$ cat config.mk
export PLATFORM = ihp-sg13g2
export DESIGN_NAME = fifo_sync_param
export DESIGN_NICKNAME = d
export VERILOG_FILES = /design/src/rtl/fifo_pkg.sv /design/src/rtl/fifo_mod_counter.sv /design/src/rtl/fifo_sync_param.sv
export SDC_FILE = /design/constraint.sdc
export NUM_CORES = 1
export LEC_CHECK = 0
export BUFFER_PORTS_ARGS = -buffer_cell sg13g2_buf_2
export CAP_MARGIN = 20
export CORE_MARGIN = 24
export CORE_UTILIZATION = 40
export CTS_BUF_LIST = sg13g2_buf_8
export CTS_CLUSTER_DIAMETER = 100
export DETAILED_ROUTE_END_ITERATION = 6
export PLACE_DENSITY = 0.63
export SETUP_SLACK_MARGIN = 0.1
export SLEW_MARGIN = 20
export SYNTH_ARGS = -nofsm -noshare
export SYNTH_HDL_FRONTEND = slang
export SYNTH_SLANG_ARGS = --single-unit
export TNS_END_PERCENT = 5
$ cat constraint.sdc
create_clock -name clk -period 1.2 [get_ports clk]
set_input_delay 0.06 -clock clk [delete_from_list [all_inputs] [get_ports clk]]
set_output_delay 0.06 -clock clk [all_outputs]
set_load 0.03 [all_outputs]
$ cat src/rtl/fifo_pkg.sv
// Shared types and sizing helpers for the parametrised synchronous FIFO.
package fifo_pkg;

    typedef enum logic {
        FIFO_STD  = 1'b0,
        FIFO_FWFT = 1'b1
    } fifo_read_mode_e;

    function automatic int fifo_level_width(input int depth);
        return $clog2(depth + 1);
    endfunction

    // Keeps pointers at least one bit wide even for degenerate moduli.
    function automatic int fifo_ptr_width(input int depth);
        return (depth > 1) ? $clog2(depth) : 1;
    endfunction

endpackage

$ cat src/rtl/fifo_mod_counter.sv
// Modulo-N up-counter with explicit wrap, used for the FIFO read and write pointers.
module fifo_mod_counter
    import fifo_pkg::*;
#(
    parameter  int MODULUS = 8,
    localparam int W       = fifo_ptr_width(MODULUS)
) (
    input  logic         clk,
    input  logic         reset,
    input  logic         clear,
    input  logic         inc,
    output logic [W-1:0] value
);

    localparam logic [W-1:0] LAST = W'(MODULUS - 1);

    logic [W-1:0] value_q;
    logic [W-1:0] value_d;

    // Wrap is explicit so non-power-of-two moduli never reach unused slots.
    always_comb begin
        value_d = value_q;
        if (clear) begin
            value_d = '0;
        end else if (inc) begin
            value_d = (value_q == LAST) ? '0 : value_q + 1'b1;
        end
    end

    always_ff @(posedge clk) begin
        if (reset) begin
            value_q <= '0;
        end else begin
            value_q <= value_d;
        end
    end

    assign value = value_q;

endmodule

$ cat src/rtl/fifo_sync_param.sv
// Synchronous FIFO with arbitrary depth, standard or fall-through read,
// programmable almost-full/almost-empty thresholds and synchronous flush.
module fifo_sync_param
    import fifo_pkg::*;
#(
    parameter  int              DATA_WIDTH  = 16,
    parameter  int              DEPTH       = 8,
    parameter  fifo_read_mode_e READ_MODE   = FIFO_STD,
    localparam int              LEVEL_WIDTH = fifo_level_width(DEPTH)
) (
    input  logic                   clk,
    input  logic                   reset,
    input  logic                   flush,
    input  logic                   write_enable,
    input  logic [DATA_WIDTH-1:0]  data_input,
    input  logic                   read_enable,
    output logic [DATA_WIDTH-1:0]  data_output,
    output logic                   read_valid,
    output logic                   write_acknowledge,
    output logic                   overflow_flag,
    output logic                   underflow_flag,
    input  logic [LEVEL_WIDTH-1:0] almost_full_threshold,
    input  logic [LEVEL_WIDTH-1:0] almost_empty_threshold,
    output logic [LEVEL_WIDTH-1:0] level,
    output logic                   full_flag,
    output logic                   empty_flag,
    output logic                   almost_full_flag,
    output logic                   almost_empty_flag
);

    localparam int                     PTR_W   = fifo_ptr_width(DEPTH);
    localparam logic [LEVEL_WIDTH-1:0] DEPTH_L = LEVEL_WIDTH'(DEPTH);

    logic [DATA_WIDTH-1:0]  mem_q [DEPTH];
    logic [PTR_W-1:0]       wptr;
    logic [PTR_W-1:0]       rptr;
    logic [LEVEL_WIDTH-1:0] level_q;
    logic [LEVEL_WIDTH-1:0] level_d;
    logic                   wr_acc;
    logic                   rd_acc;
    logic                   wr_rej;
    logic                   rd_rej;
    logic                   ack_q;
    logic                   ovf_q;
    logic                   udf_q;
    logic [DATA_WIDTH-1:0]  head;

    // A full FIFO still takes a write when a read frees a slot in the same cycle;
    // an empty FIFO never forwards a same-cycle write to the reader.
    always_comb begin
        rd_acc = !flush && read_enable && (level_q != '0);
        wr_acc = !flush && write_enable && ((level_q != DEPTH_L) || rd_acc);
        wr_rej = !flush && write_enable && !wr_acc;
        rd_rej = !flush && read_enable && (level_q == '0);
    end

    always_comb begin
        level_d = level_q;
        if (flush) begin
            level_d = '0;
        end else begin
            case ({wr_acc, rd_acc})
                2'b10:   level_d = level_q + 1'b1;
                2'b01:   level_d = level_q - 1'b1;
                default: level_d = level_q;
            endcase
        end
    end

    fifo_mod_counter #(.MODULUS(DEPTH)) u_wptr (
        .clk   (clk),
        .reset (reset),
        .clear (flush),
        .inc   (wr_acc),
        .value (wptr)
    );

    fifo_mod_counter #(.MODULUS(DEPTH)) u_rptr (
        .clk   (clk),
        .reset (reset),
        .clear (flush),
        .inc   (rd_acc),
        .value (rptr)
    );

    // Storage carries no reset; only the pointers define valid contents.
    always_ff @(posedge clk) begin
        if (wr_acc && !reset) begin
            mem_q[wptr] <= data_input;
        end
    end

    assign head = mem_q[rptr];

    always_ff @(posedge clk) begin
        if (reset) begin
            level_q <= '0;
            ack_q   <= 1'b0;
            ovf_q   <= 1'b0;
            udf_q   <= 1'b0;
        end else begin
            level_q <= level_d;
            ack_q   <= wr_acc;
            ovf_q   <= wr_rej;
            udf_q   <= rd_rej;
        end
    end

    generate
        if (READ_MODE == FIFO_STD) begin : g_std
            logic [DATA_WIDTH-1:0] dout_q;
            logic [DATA_WIDTH-1:0] dout_d;
            logic                  rvalid_q;

            always_comb begin
                dout_d = rd_acc ? head : dout_q;
            end

            always_ff @(posedge clk) begin
                if (reset) begin
                    dout_q   <= '0;
                    rvalid_q <= 1'b0;
                end else begin
                    dout_q   <= dout_d;
                    rvalid_q <= rd_acc;
                end
            end

            assign data_output = dout_q;
            assign read_valid  = rvalid_q;
        end else begin : g_fwft
            logic [DATA_WIDTH-1:0] dout_q;
            logic [DATA_WIDTH-1:0] dout_d;

            // While empty the last presented word is held, so flush keeps the
            // output stable and reset forces it to zero.
            always_comb begin
                dout_d = (level_q != '0) ? head : dout_q;
            end

            always_ff @(posedge clk) begin
                if (reset) begin
                    dout_q <= '0;
                end else begin
                    dout_q <= dout_d;
                end
            end

            assign data_output = dout_d;
            assign read_valid  = (level_q != '0);
        end
    endgenerate

    assign level             = level_q;
    assign write_acknowledge = ack_q;
    assign overflow_flag     = ovf_q;
    assign underflow_flag    = udf_q;
    assign full_flag         = (level_q == DEPTH_L);
    assign empty_flag        = (level_q == '0);
    assign almost_full_flag  = (level_q >= almost_full_threshold);
    assign almost_empty_flag = (level_q <= almost_empty_threshold);

`ifdef ENABLE_ASSERTIONS
    a_level_bound: assert property (@(posedge clk) disable iff (reset)
        level_q <= DEPTH_L);

    a_flag_consistency: assert property (@(posedge clk) disable iff (reset)
        !(full_flag && empty_flag) && (empty_flag == (level_q == '0))
        && (full_flag == (level_q == DEPTH_L)));

    a_ack_ovf_exclusive: assert property (@(posedge clk) disable iff (reset)
        !(write_acknowledge && overflow_flag));
`endif

endmodule

== Word level (Yosys, flattened, before mapping) ==
Memory sizes are Yosys's and may differ from the RTL's. A register that Yosys moved wholly into a read port is not among the register bits.
Index checks and enable logic that the tools add are counted.

* Logic and storage cells: 40
* Bits of input ports: 29
* RAM bits: 128
* Output and inout bits: 28
* Flip-flop bits (word level): 14
* Memories kept: 1

{| class="wikitable"
|+ Memory list
! memory !! depth !! bits a word !! read ports !! clocked after memory_dff !! wr ports !! RTL line !! text
|-
| mem_q || 8 || 16 || 1 || 1 || 1 || fifo_sync_param.sv:34 || <nowiki>logic [DATA_WIDTH-1:0] mem_q [DEPTH];</nowiki>
|}

* Add/sub/neg operators: 4
* Eq/ne operators: 6
* Muxes and demuxes: 5
* $lt $le $gt $ge: 2
* Reductions and logical operators: 15

{| class="wikitable"
|+ Operator list
! kind !! number
|-
| $pmux W4 S2 || 1
|-
| $logic_and A1 B1 Y1 || 7
|-
| $add A3 B1 Y3 const B || 2
|-
| $eq A3 B3 Y1 const B || 2
|-
| $mux W3 || 2
|-
| $add A4 B1 Y4 const B || 1
|-
| $eq A4 B4 Y1 const B || 1
|-
| $ge A4 B4 Y1 || 1
|-
| $le A4 B4 Y1 || 1
|-
| $logic_not A4 Y1 || 1
|-
| $ne A4 B4 Y1 const B || 1
|-
| $reduce_bool A4 Y1 || 1
|-
| $sub A4 B1 Y4 const B || 1
|-
| $logic_not A1 Y1 || 3
|-
| $eq A2 B1 Y1 const B || 1
|-
| $eq A2 B2 Y1 const B || 1
|-
| $mux W1 || 2
|-
| $reduce_bool A2 Y1 || 1
|-
| $reduce_or A2 Y1 || 1
|-
| $logic_or A1 B1 Y1 || 1
|}

== Logic depth before layout (Yosys ltp) ==
Gate-level depths: netlist of the first run.

* Depth in word-level cells: 8
* Depth in mapped cells: 8
* Gate-level depth less buffers: 5

== By module ==
From an unflattened synthesis of the first run, not the netlist that was laid out.

* Cell total of the unflattened synthesis: 536
* Area total of the unflattened synthesis: 13,493.6 um^2

{| class="wikitable"
|+ By module, submodules not included
! module !! cells each !! instances !! sequential area each (um^2) !! area an instance (um^2)
|-
| fifo_sync_param || 512 || 1 || 7,446.3 || 12,996.5
|-
| fifo_mod_counter || 12 || 2 || 147.0 || 248.6
|}

== Least setup slack after synthesis of the first run ==
No wires, ideal clock.

* Kind: register -> register
* Start point: reg level_q[1] (netlist: level[1])
* End point: reg g_std.dout_q[1] (netlist: data_output[1]), read port of mem_q
* Arrival: 1.201 ns
* Setup slack: -0.126 ns
* Buffers on the path: 3
* Cell stages (with the launch flop): 8
* Clock period less this slack: 1.326 ns
* Setup time: 0.126 ns
* Data required time: 1.074 ns
* Path through: dfrbpq_1 buf_4 nor4_2 nor3_2 buf_2 buf_2 nor2_1 nor3_1

* Cells in the longest elaborated chain, start to end: 2

{| class="wikitable"
|+ RTL lines
! item !! RTL line !! text
|-
| from (decl) || fifo_sync_param.sv:37 || <nowiki>logic [LEVEL_WIDTH-1:0] level_q;</nowiki>
|-
| from (signal assigned) || fifo_sync_param.sv:102 || <nowiki>level_q <= level_d;</nowiki>
|-
| $reduce_bool A4 Y1 || fifo_sync_param.sv:51 || <nowiki>rd_acc = !flush && read_enable && (level_q != '0);</nowiki>
|-
| $logic_and A1 B1 Y1 || fifo_sync_param.sv:51 ||
|-
| to (decl) || fifo_sync_param.sv:111 || <nowiki>logic [DATA_WIDTH-1:0] dout_q;</nowiki>
|}

Every way passes these cells.
A chain may end at the register's enable or synchronous reset.

== Worst setup path in the final report of the first run ==
* Start point: reg level_q[3] (netlist: level[3])
* End point: mem mem_q[6][2]

* Cells in the longest elaborated chain, start to end: 7
* Elaborated cells between the ends (all ways): 8
* Those cells by class: 1 x eq/ne; 2 x mux; 5 x reduce/logical

{| class="wikitable"
|+ RTL lines
! item !! RTL line !! text
|-
| $reduce_bool A4 Y1 || fifo_sync_param.sv:51 ||
|-
| $logic_and A1 B1 Y1 || fifo_sync_param.sv:51 ||
|-
| $logic_or A1 B1 Y1 * || fifo_sync_param.sv:52 || <nowiki>wr_acc = !flush && write_enable && ((level_q != DEPTH_L) || rd_acc);</nowiki>
|-
| $logic_and A1 B1 Y1 * || fifo_sync_param.sv:52 ||
|-
| $logic_and A1 B1 Y1 * || fifo_sync_param.sv:88 || <nowiki>if (wr_acc && !reset) begin</nowiki>
|-
| $mux W1 * || fifo_sync_param.sv:88 ||
|-
| $mux W1 (not written as such) * || fifo_sync_param.sv:89 || <nowiki>mem_q[wptr] <= data_input;</nowiki>
|-
| to (decl) || fifo_sync_param.sv:34 ||
|}

Mark *: on every way between the ends. The rest lies on a longest branch, timed or not.

==> results of run 1 <==
==> worst max-delay path, delay by kind of cell (launching register included) <==
kind	cells	cell delay [ns]
buffers and inverters	2	0.31
multiplexers	1	0.19
AND/OR/NAND/NOR	4	0.39
flip-flops	1	0.18
==> metrics by stage <==
step	hold WS [ns]	cells	area, µm²	power [mW]
2_1_floorplan	0.183	687	14600	8.00
3_3_place_gp	0.300	754	15100	8.13
3_5_place_dp	0.297	754	15100	8.15
4_1_cts	0.000208	821	16600	12.8
5_1_grt	0.00845	827	16800	13.1
6_report	0.0174	827	16800	12.7
==> sequential cells by signal, indices dropped and copies added (netlist names) <==
signal / cells
u_wptr.value: 3
overflow_flag: 1
u_rptr.value: 3
data_output: 16
read_valid: 1
write_acknowledge: 1
mem_q: 128
level: 4
underflow_flag: 1
==> power breakdown <==
group          total, mW  internal [mW]  switching, mW
Clock               4.57           2.99           1.58
Sequential          7.53           7.44         0.0834
Combinational      0.607          0.349          0.258
==> path summary, 6_finish.rpt <==
kind | endpoint | slack (ns) | depth (start not counted)
max reg2reg | mem_q[6][2]$_DFFE_PP_ | 0.006 | 7
min | mem_q[2][12]$_DFFE_PP_ | 0.02 | 2
max | mem_q[6][2]$_DFFE_PP_ | 0.006 | 7
min reg2reg | data_output[12]$_SDFFE_PP0P_ | 0.31 | 2
==> routing by layer <==
metal   up-vias  wire [µm]  GRT usage [%]
Metal3       31      11200           10.3
Metal4        0        165         0.0242
Metal2     2078      12600           14.2
Metal5        -          0              0
Metal1     2489          -              -
==> timing repair <==
action	4_1_cts	5_1_grt
endpoints found under the setup margin	149	153
hold buffers	12	4
setup buffers	2	2
resized for setup	28	12
endpoints found under the hold margin	49	14
pin swaps	5	3
==> synthesized netlist by cell type (2+ instances only) <==
cell and number:
dfrbpq_1 158, mux2_1 129, mux4_1 32, nor2_1 31, buf_1 26, o21ai_1 26, nand2b_1 23, nor3_1 18
buf_4 11, buf_8 10, buf_2 6, inv_1 6, nand2_1 6, nand3_1 5, nor2b_1 5, a22oi_1 4
xor2_1 4, nand3b_1 3, nor4_2 3, or2_1 3, xnor2_1 3, and2_1 2, and3_1 2, nand2_2 2
nor3_2 2
==> logic make-up (layout without fill, tap and decap cells) <==
logic type | Yosys count | after routing | share of synthesized area [%]
and+or+nand+nor | 111 | 111 | 7.67
xor gates and xnor gates | 7 | 7 | 0.755
DFF | 158 | 158 | 57.5
muxes | 161 | 161 | 26.4
other | 1 | 158 | 0.0539
AOI/OAI and AO/OA | 32 | 32 | 2.25
buffers and inverters | 60 | 200 | 5.32
==> cell type report <==
| class | count | area (µm²) |
|---|---|---|
| Fill cell | 1732 | 15800 |
| Sequential cell | 158 | 7750 |
| Multi-Input combinational cell | 311 | 5010 |
| Timing Repair Buffer | 141 | 1670 |
| Clock buffer | 49 | 1160 |
| Tie cell | 158 | 1150 |
| Inverter | 6 | 36.3 |
| Clock inverter | 4 | 21.8 |
==> out/metrics.sh, run 1 <==
STATUS='finished, violations left'
VIOLATIONS='fanout limit'
YOSYS_REGISTER_BITS=158
LAYOUT_COMMON_CELLS='158 x tiehi, 154 x dfrbpq_1, 129 x mux2_1'
YS.FLOP_TYPE='dfrbpq_1'
FINALWIRELENGTH_UM=23900
TOTALNEGATIVESETUPSLACK_NS=0
ANTENNA_FOUND_INITIAL=0
VIAS=4598
CLK_LATENCY_NS=0.31
WORST_SETUP_PATH_STARTPOINT='level[3]$_SDFFE_PP0P_'
TIMING_WORST_SLEW_PIN_VALUE_NS=0.271
CTS-ROOT-BUF='buf_8'
DIE_X_UM=231
WORST_HOLD_PATH_TYPE='primary input to register'
ROWS=47
FANOUT_VIOLATIONS=1
LAYOUT.CORE_UTILIZATION_PCT=51.5
LAYOUT_WORST_PATH_CYCLE_SHARE_PCT=99.5
WIRE_PER_INST_UM=28.9
REMAINING_NUMBER_OF_NETS_FLAGGED_BY_THE_ANTENNA_CHECK_AFTER_ROUTING=0
TIMING.RR.START='level[3]$_SDFFE_PP0P_'
SYN-INSTANCE-COUNT=530
NUMBER_OF_WARNINGS_ISSUED_BY_YOSYS=1
NUMBER_OF_SINKS_DRIVEN_BY_THE_CLOCK_TREE=158
SYNTHESIS.AREA_MM2=0.0135
CLK_PIN_SLEW_NS=0.02
DESIGN.PORTCOUNT=57
GRT_PASS1_WL_UM=37000
SYNTH-SEQ-AREA-SHARE_PCT=57.5
FIRST_DRT_ITERATION_DRCS=135
INITIAL_CORE_UTILIZATION_PCT=41.3
FRACTION_OF_FINAL_LAYOUT_CELLS_SIZED_BEYOND_DRIVE_STRENGTH_1_PCT=20.6
MIN_PERIOD_NS=1.19
GRT_START_MAX_NET_PINS=17
FIN_NETS=854
TAP_CELLS=0
CRITICAL-PATH-SLOWEST-CELL='mux2_1'
CELLPOWERDENSITY_mW_PER_MM2=757
SETUP_VIOL=0
YOSYSUNIQUECELLTYPES=35
LENGTH_OF_THE_FIRST_DETAILED_ROUTING_PASS_IN_ITERATIONS=4
DRC_ERRORS=0
NUMBER_OF_LEVELS_IN_THE_CLOCK_H_TREE=5
INSERTED_CLOCK_BUFFERS=49
PLACEMENT.SETUP.WORST_SLACK_NS=-0.0289
SYN_TO_FINAL_GROWTH_PCT=24.7
CRITPATHLAUNCHTYPE='register'
CRITICAL_PATH_ARRIVAL_NS=1.38
VDD_IR_DROP_MAX_V=0.0163
SYNTH_AREA_LEADERS='dfrbpq_1 58%, mux2_1 17%, mux4_1 9.1%'
MAXCAPVIOLATIONS=0
DIE-AREA_MM2=0.0536
MOSTFREQUENTLAYOUTCELL='tiehi'
MIN-DELAY-START='data_input[12]'
ANTENNA_CELLS=0
GLOBAL_PLACEMENT_ROUTABILITY_CONGESTION=0.536
WORST_SLEW_MARGIN_REL_PCT=89.2
CLOCKBUFFERDEPTH=3
HPWL_UM=17900
TIMING_MAX_TRANSITION_VIOLATIONS_FINAL=0
GRT-OVFL-TOTAL=0
FINALWORSTSETUPSLACK_NS=0.00624
CRIT_PATH_CELL_TRACE='nor2b_2, nand3_1, nand3_1, buf_2, nor3_2, buf_2, mux2_1'
POWER.LEAKAGE_nW=1100
CORE_REGION_AREA_MM2=0.0326
TIMING.CRITICAL_PATH.REQUIRED_NS=1.39
CHIPHEIGHT_UM=231
TIMING.CRITICAL_PATH.TO_TYPE='register'
GRTUSAGETOTAL_PCT=6.03
RSZ0062_AT_GRT='yes'
NETLIST.TOP_CELL.BY_AREA='dfrbpq_1'
FINAL-HOLD-VIOLATION-COUNT=0
AVGSYNTHCELLAREA_UM2=25.4
MAXIMUM_FANOUT_ENCOUNTERED_ON_THE_CRITICAL_TIMING_PATH=6
FIRST_GLOBAL_VIAS=5220
NUMBER_OF_BUFFER_CELLS_ADDED_ON_PRIMARY_PORTS=56
CRITICAL_PATH_CLASS='register to register'
SYNTH.TOP_CELL.AREA_SHARE_PCT=57.5
TIMING.CRITICAL_PATH.SLOWEST_CELL_DELAY_NS=0.19
CTS_TREE='built'
FIN_SKEW_NS=0.0114
MAX_FREQ_MHz=838
VIA_PER_INST=5.56
Note: power is estimated with default switching activity, not from simulation.
==> run 2, diff against run 1 <==
- CORE_UTILIZATION: 40 -> 55
- PLACE_DENSITY: 0.63 -> 0.82
==> run 2 against run 1 <==
The run ends with fanout limit, setup timing unresolved. Sequential power is essentially flat. Total power shrank 0.13%. Sequential cell count stayed put. Critical endpoint is now mem_q[6][4]$_DFFE_PP_. Clock skew is 0.0057 ns lower. Global-route usage is 1.9 points higher. Highest routed layer unchanged. Cell count unchanged. Largest cell class unchanged. Routed wire length increased by 3.9%. Via count increased by 5.7%. Register-to-register slack worse by 0.02 ns. Clock-buffer cell count unchanged.
==> out/metrics.sh, run 2 (synthesis results as in run 1) <==
STATUS='finished, violations left'
VIOLATIONS='fanout limit, setup timing'
FIN_SKEW_NS=0.00570
DIE-AREA_MM2=0.0418
CLK_PIN_SLEW_NS=0.03
TIMING.HOLD.WS_NS=0.0137
ANTENNA_CELLS=0
WIRE_PER_INST_UM=30.1
ROWS=40
CRIT_PATH_CELL_TRACE='nor2b_2, nand3_1, nand3_1, buf_2, nor3_2, buf_8, buf_2, mux2_1'
LENGTH_OF_THE_FIRST_DETAILED_ROUTING_PASS_IN_ITERATIONS=4
PLACE_INST=751
NUMBER_OF_LEVELS_IN_THE_CLOCK_H_TREE=5
DIE_X_UM=204
INSERTED_CLOCK_BUFFERS=49
FINALWORSTSETUPSLACK_NS=-0.0102
GRTUSAGETOTAL_PCT=7.90
RSZ0062_AT_GRT='yes'
MAXIMUM_FANOUT_ENCOUNTERED_ON_THE_CRITICAL_TIMING_PATH=4
PLACED_CELL_AREA_MM2=0.0152
FINAL_DESIGN_AREA_NO_FILL_MM2=0.0171
REMAINING_NUMBER_OF_NETS_FLAGGED_BY_THE_ANTENNA_CHECK_AFTER_ROUTING=0
DESIGN.PORTCOUNT=57
TIMING_WORST_SLEW_PIN_VALUE_NS=0.240
CTS-ROOT-BUF='buf_8'
FRACTION_OF_FINAL_LAYOUT_CELLS_SIZED_BEYOND_DRIVE_STRENGTH_1_PCT=21.9
FIRST_DRT_ITERATION_DRCS=269
TIMING.CRITICAL_PATH.REQUIRED_NS=1.38
CRITICAL_PATH_CLASS='register to register'
MOSTFREQUENTLAYOUTCELL='tiehi'
SHARE_OF_TOTAL_POWER_CONSUMED_BY_NET_SWITCHING_PCT=15.0
VIAS=4860
R2R_END='mem_q[6][4]$_DFFE_PP_'
TIMING.CRITICAL_PATH.SLOWEST_CELL_DELAY_NS=0.18
GRT_START_MAX_NET_PINS=17
LAYOUT_WORST_PATH_CYCLE_SHARE_PCT=101
CHIPHEIGHT_UM=204
POWER_REPORT.INTERNAL_TOTAL_mW=10.8
TIMING.CRITICAL_PATH.TO_TYPE='register'
COMBPWRFRAC_PCT=4.9
CELLPOWERDENSITY_mW_PER_MM2=741
DEPTH_OF_THE_WORST_HOLD_TIMING_PATH=2
LAYOUT.CELLS.NON_FILLER=827
MIN-DELAY-START='data_input[4]'
MAXCAPVIOLATIONS=0
HPWL_UM=17700
LAYOUT_COMMON_CELLS='158 x tiehi, 153 x dfrbpq_1, 129 x mux2_1'
CRITICAL_PATH_ARRIVAL_NS=1.39
FANOUT_VIOLATIONS=1
VDD_IR_DROP_MAX_V=0.00912
FIN_NETS=855
DRC_ERRORS=0
CTS_TREE='built'
REG2REG_DEPTH=8
WORST_SLEW_MARGIN_REL_PCT=90.4
TIMING.RR.START='level[3]$_SDFFE_PP0P_'
CRITICAL-PATH-SLOWEST-CELL='dfrbpq_2'
CRITPATHLAUNCHTYPE='register'
VIA_PER_INST=5.88
FIRST_GLOBAL_VIAS=5153
GLOBAL_PLACEMENT_ROUTABILITY_CONGESTION=0.547
TAP_CELLS=0
CLK_LATENCY_NS=0.30
WHS_ENDPOINT='mem_q[7][4]$_DFFE_PP_'
WORST_HOLD_PATH_TYPE='primary input to register'
ANTENNA_FOUND_INITIAL=0
CLOCKBUFFERDEPTH=3
NUMBER_OF_BUFFER_CELLS_ADDED_ON_PRIMARY_PORTS=56
NUMBER_OF_SINKS_DRIVEN_BY_THE_CLOCK_TREE=158
SETUP_VIOL=1
WORST-R2R-SETUP-SLACK_NS=-0.01
MIN_PERIOD_NS=1.21
PLACEMENT.SETUP.WORST_SLACK_NS=-0.0566
GRT_PASS1_WL_UM=37600
TOTALNEGATIVESETUPSLACK_NS=-0.0102
TIMING_MAX_TRANSITION_VIOLATIONS_FINAL=0
POWER.LEAKAGE_nW=555
SEQ_POWER_SHARE_PCT=59.4
SYN_TO_FINAL_GROWTH_PCT=27.2
GRT-OVFL-TOTAL=0
FRACTION_OF_POWER_CONSUMED_BY_THE_CLOCK_NETWORK_PCT=35.8
MAX_FLOP_REGISTER='mem_q'
NUMBER_OF_FLIP_FLOPS_UNDER_THE_LARGEST_REGISTER_NAME=128
FINALWIRELENGTH_UM=24900
INITIAL_CORE_UTILIZATION_PCT=57.1
MAX_FREQ_MHz=826
CORE_REGION_AREA_MM2=0.0236
P_SW_mW=1.90
FINAL-HOLD-VIOLATION-COUNT=0
-- run 2: changes by cell type in the layout (fill, tap and decap cells not counted), sizes merged --
cell,before,now
inv,10,9
buf,174,181
dlygate4sd3,16,10
-- run 2: final cells by class --
cell class,instances,area [µm²]
clock buffers,49,1160
clock inverters,3,16.3
fillers,899,6470
inverters,6,34.5
multi-input cells,311,5040
flip-flops and latches,158,7750
tie cells,158,1150
repair buffers,142,1980
-- run 2: repair_timing --
action	CTS	global route
gates resized for setup	31	22
gates cloned	0	0
hold endpoints to repair	24	0
setup endpoints to repair	142	152
setup buffers	10	4
hold buffers	10	0
pin swaps	9	21
-- run 2: per-stage QoR --
| stage | utilization [%] | power, mW |
|---|---|---|
| after global routing | 72.6 | 13.0 |
| after CTS | 71.4 | 12.7 |
| final | 72.6 | 12.7 |
| after global placement | 64.6 | 8.12 |
| after floorplan | - | 8.00 |
| after detailed placement | 64.6 | 8.15 |
-- run 2: worst max-delay path: cells and delay by family (launching register included) --
kind | cells | cell delay, ns
buf+inv | 3 | 0.36
mux | 1 | 0.17
simple gates | 4 | 0.38
flops | 1 | 0.18
-- run 2: how the worst max path moves through the flow --
stage                                            start                           to  slack, ns  cells after the start
after CTS                        level[0]$_SDFFE_PP0P_             almost_full_flag       0.01                      7
after global routing             level[3]$_SDFFE_PP0P_        mem_q[6][4]$_DFFE_PP_      -0.07                      8
after floorplan                  level[1]$_SDFFE_PP0P_  data_output[8]$_SDFFE_PP0P_      -0.09                      7
after detailed placement  u_rptr.value[0]$_SDFFE_PP0P_  data_output[1]$_SDFFE_PP0P_      -0.06                      5
after global placement    u_rptr.value[0]$_SDFFE_PP0P_  data_output[1]$_SDFFE_PP0P_      -0.02                      5
final                            level[3]$_SDFFE_PP0P_        mem_q[6][4]$_DFFE_PP_      -0.01                      8
-- run 2: per-layer routing --
| layer | part of all wire [%] | track usage (%) | up-vias | routed length [µm] |
|---|---|---|---|---|
| Metal3 | 42 | 11.9 | 87 | 10500 |
| Metal1 | - | - | 2482 | - |
| Metal5 | 0 | 0 | - | 0 |
| Metal4 | 2.2 | 0.137 | 0 | 556 |
| Metal2 | 55 | 20.4 | 2291 | 13800 |
-- run 2: power by group through the flow --
stage / clock network (mW) / registers [mW] / logic [mW]
2_1_floorplan: 0 / 7.57 / 0.428
3_5_place_dp: 0 / 7.59 / 0.557
5_1_grt: 4.80 / 7.55 / 0.670
6_report: 4.54 / 7.53 / 0.620
3_3_place_gp: 0 / 7.58 / 0.541
4_1_cts: 4.58 / 7.53 / 0.595
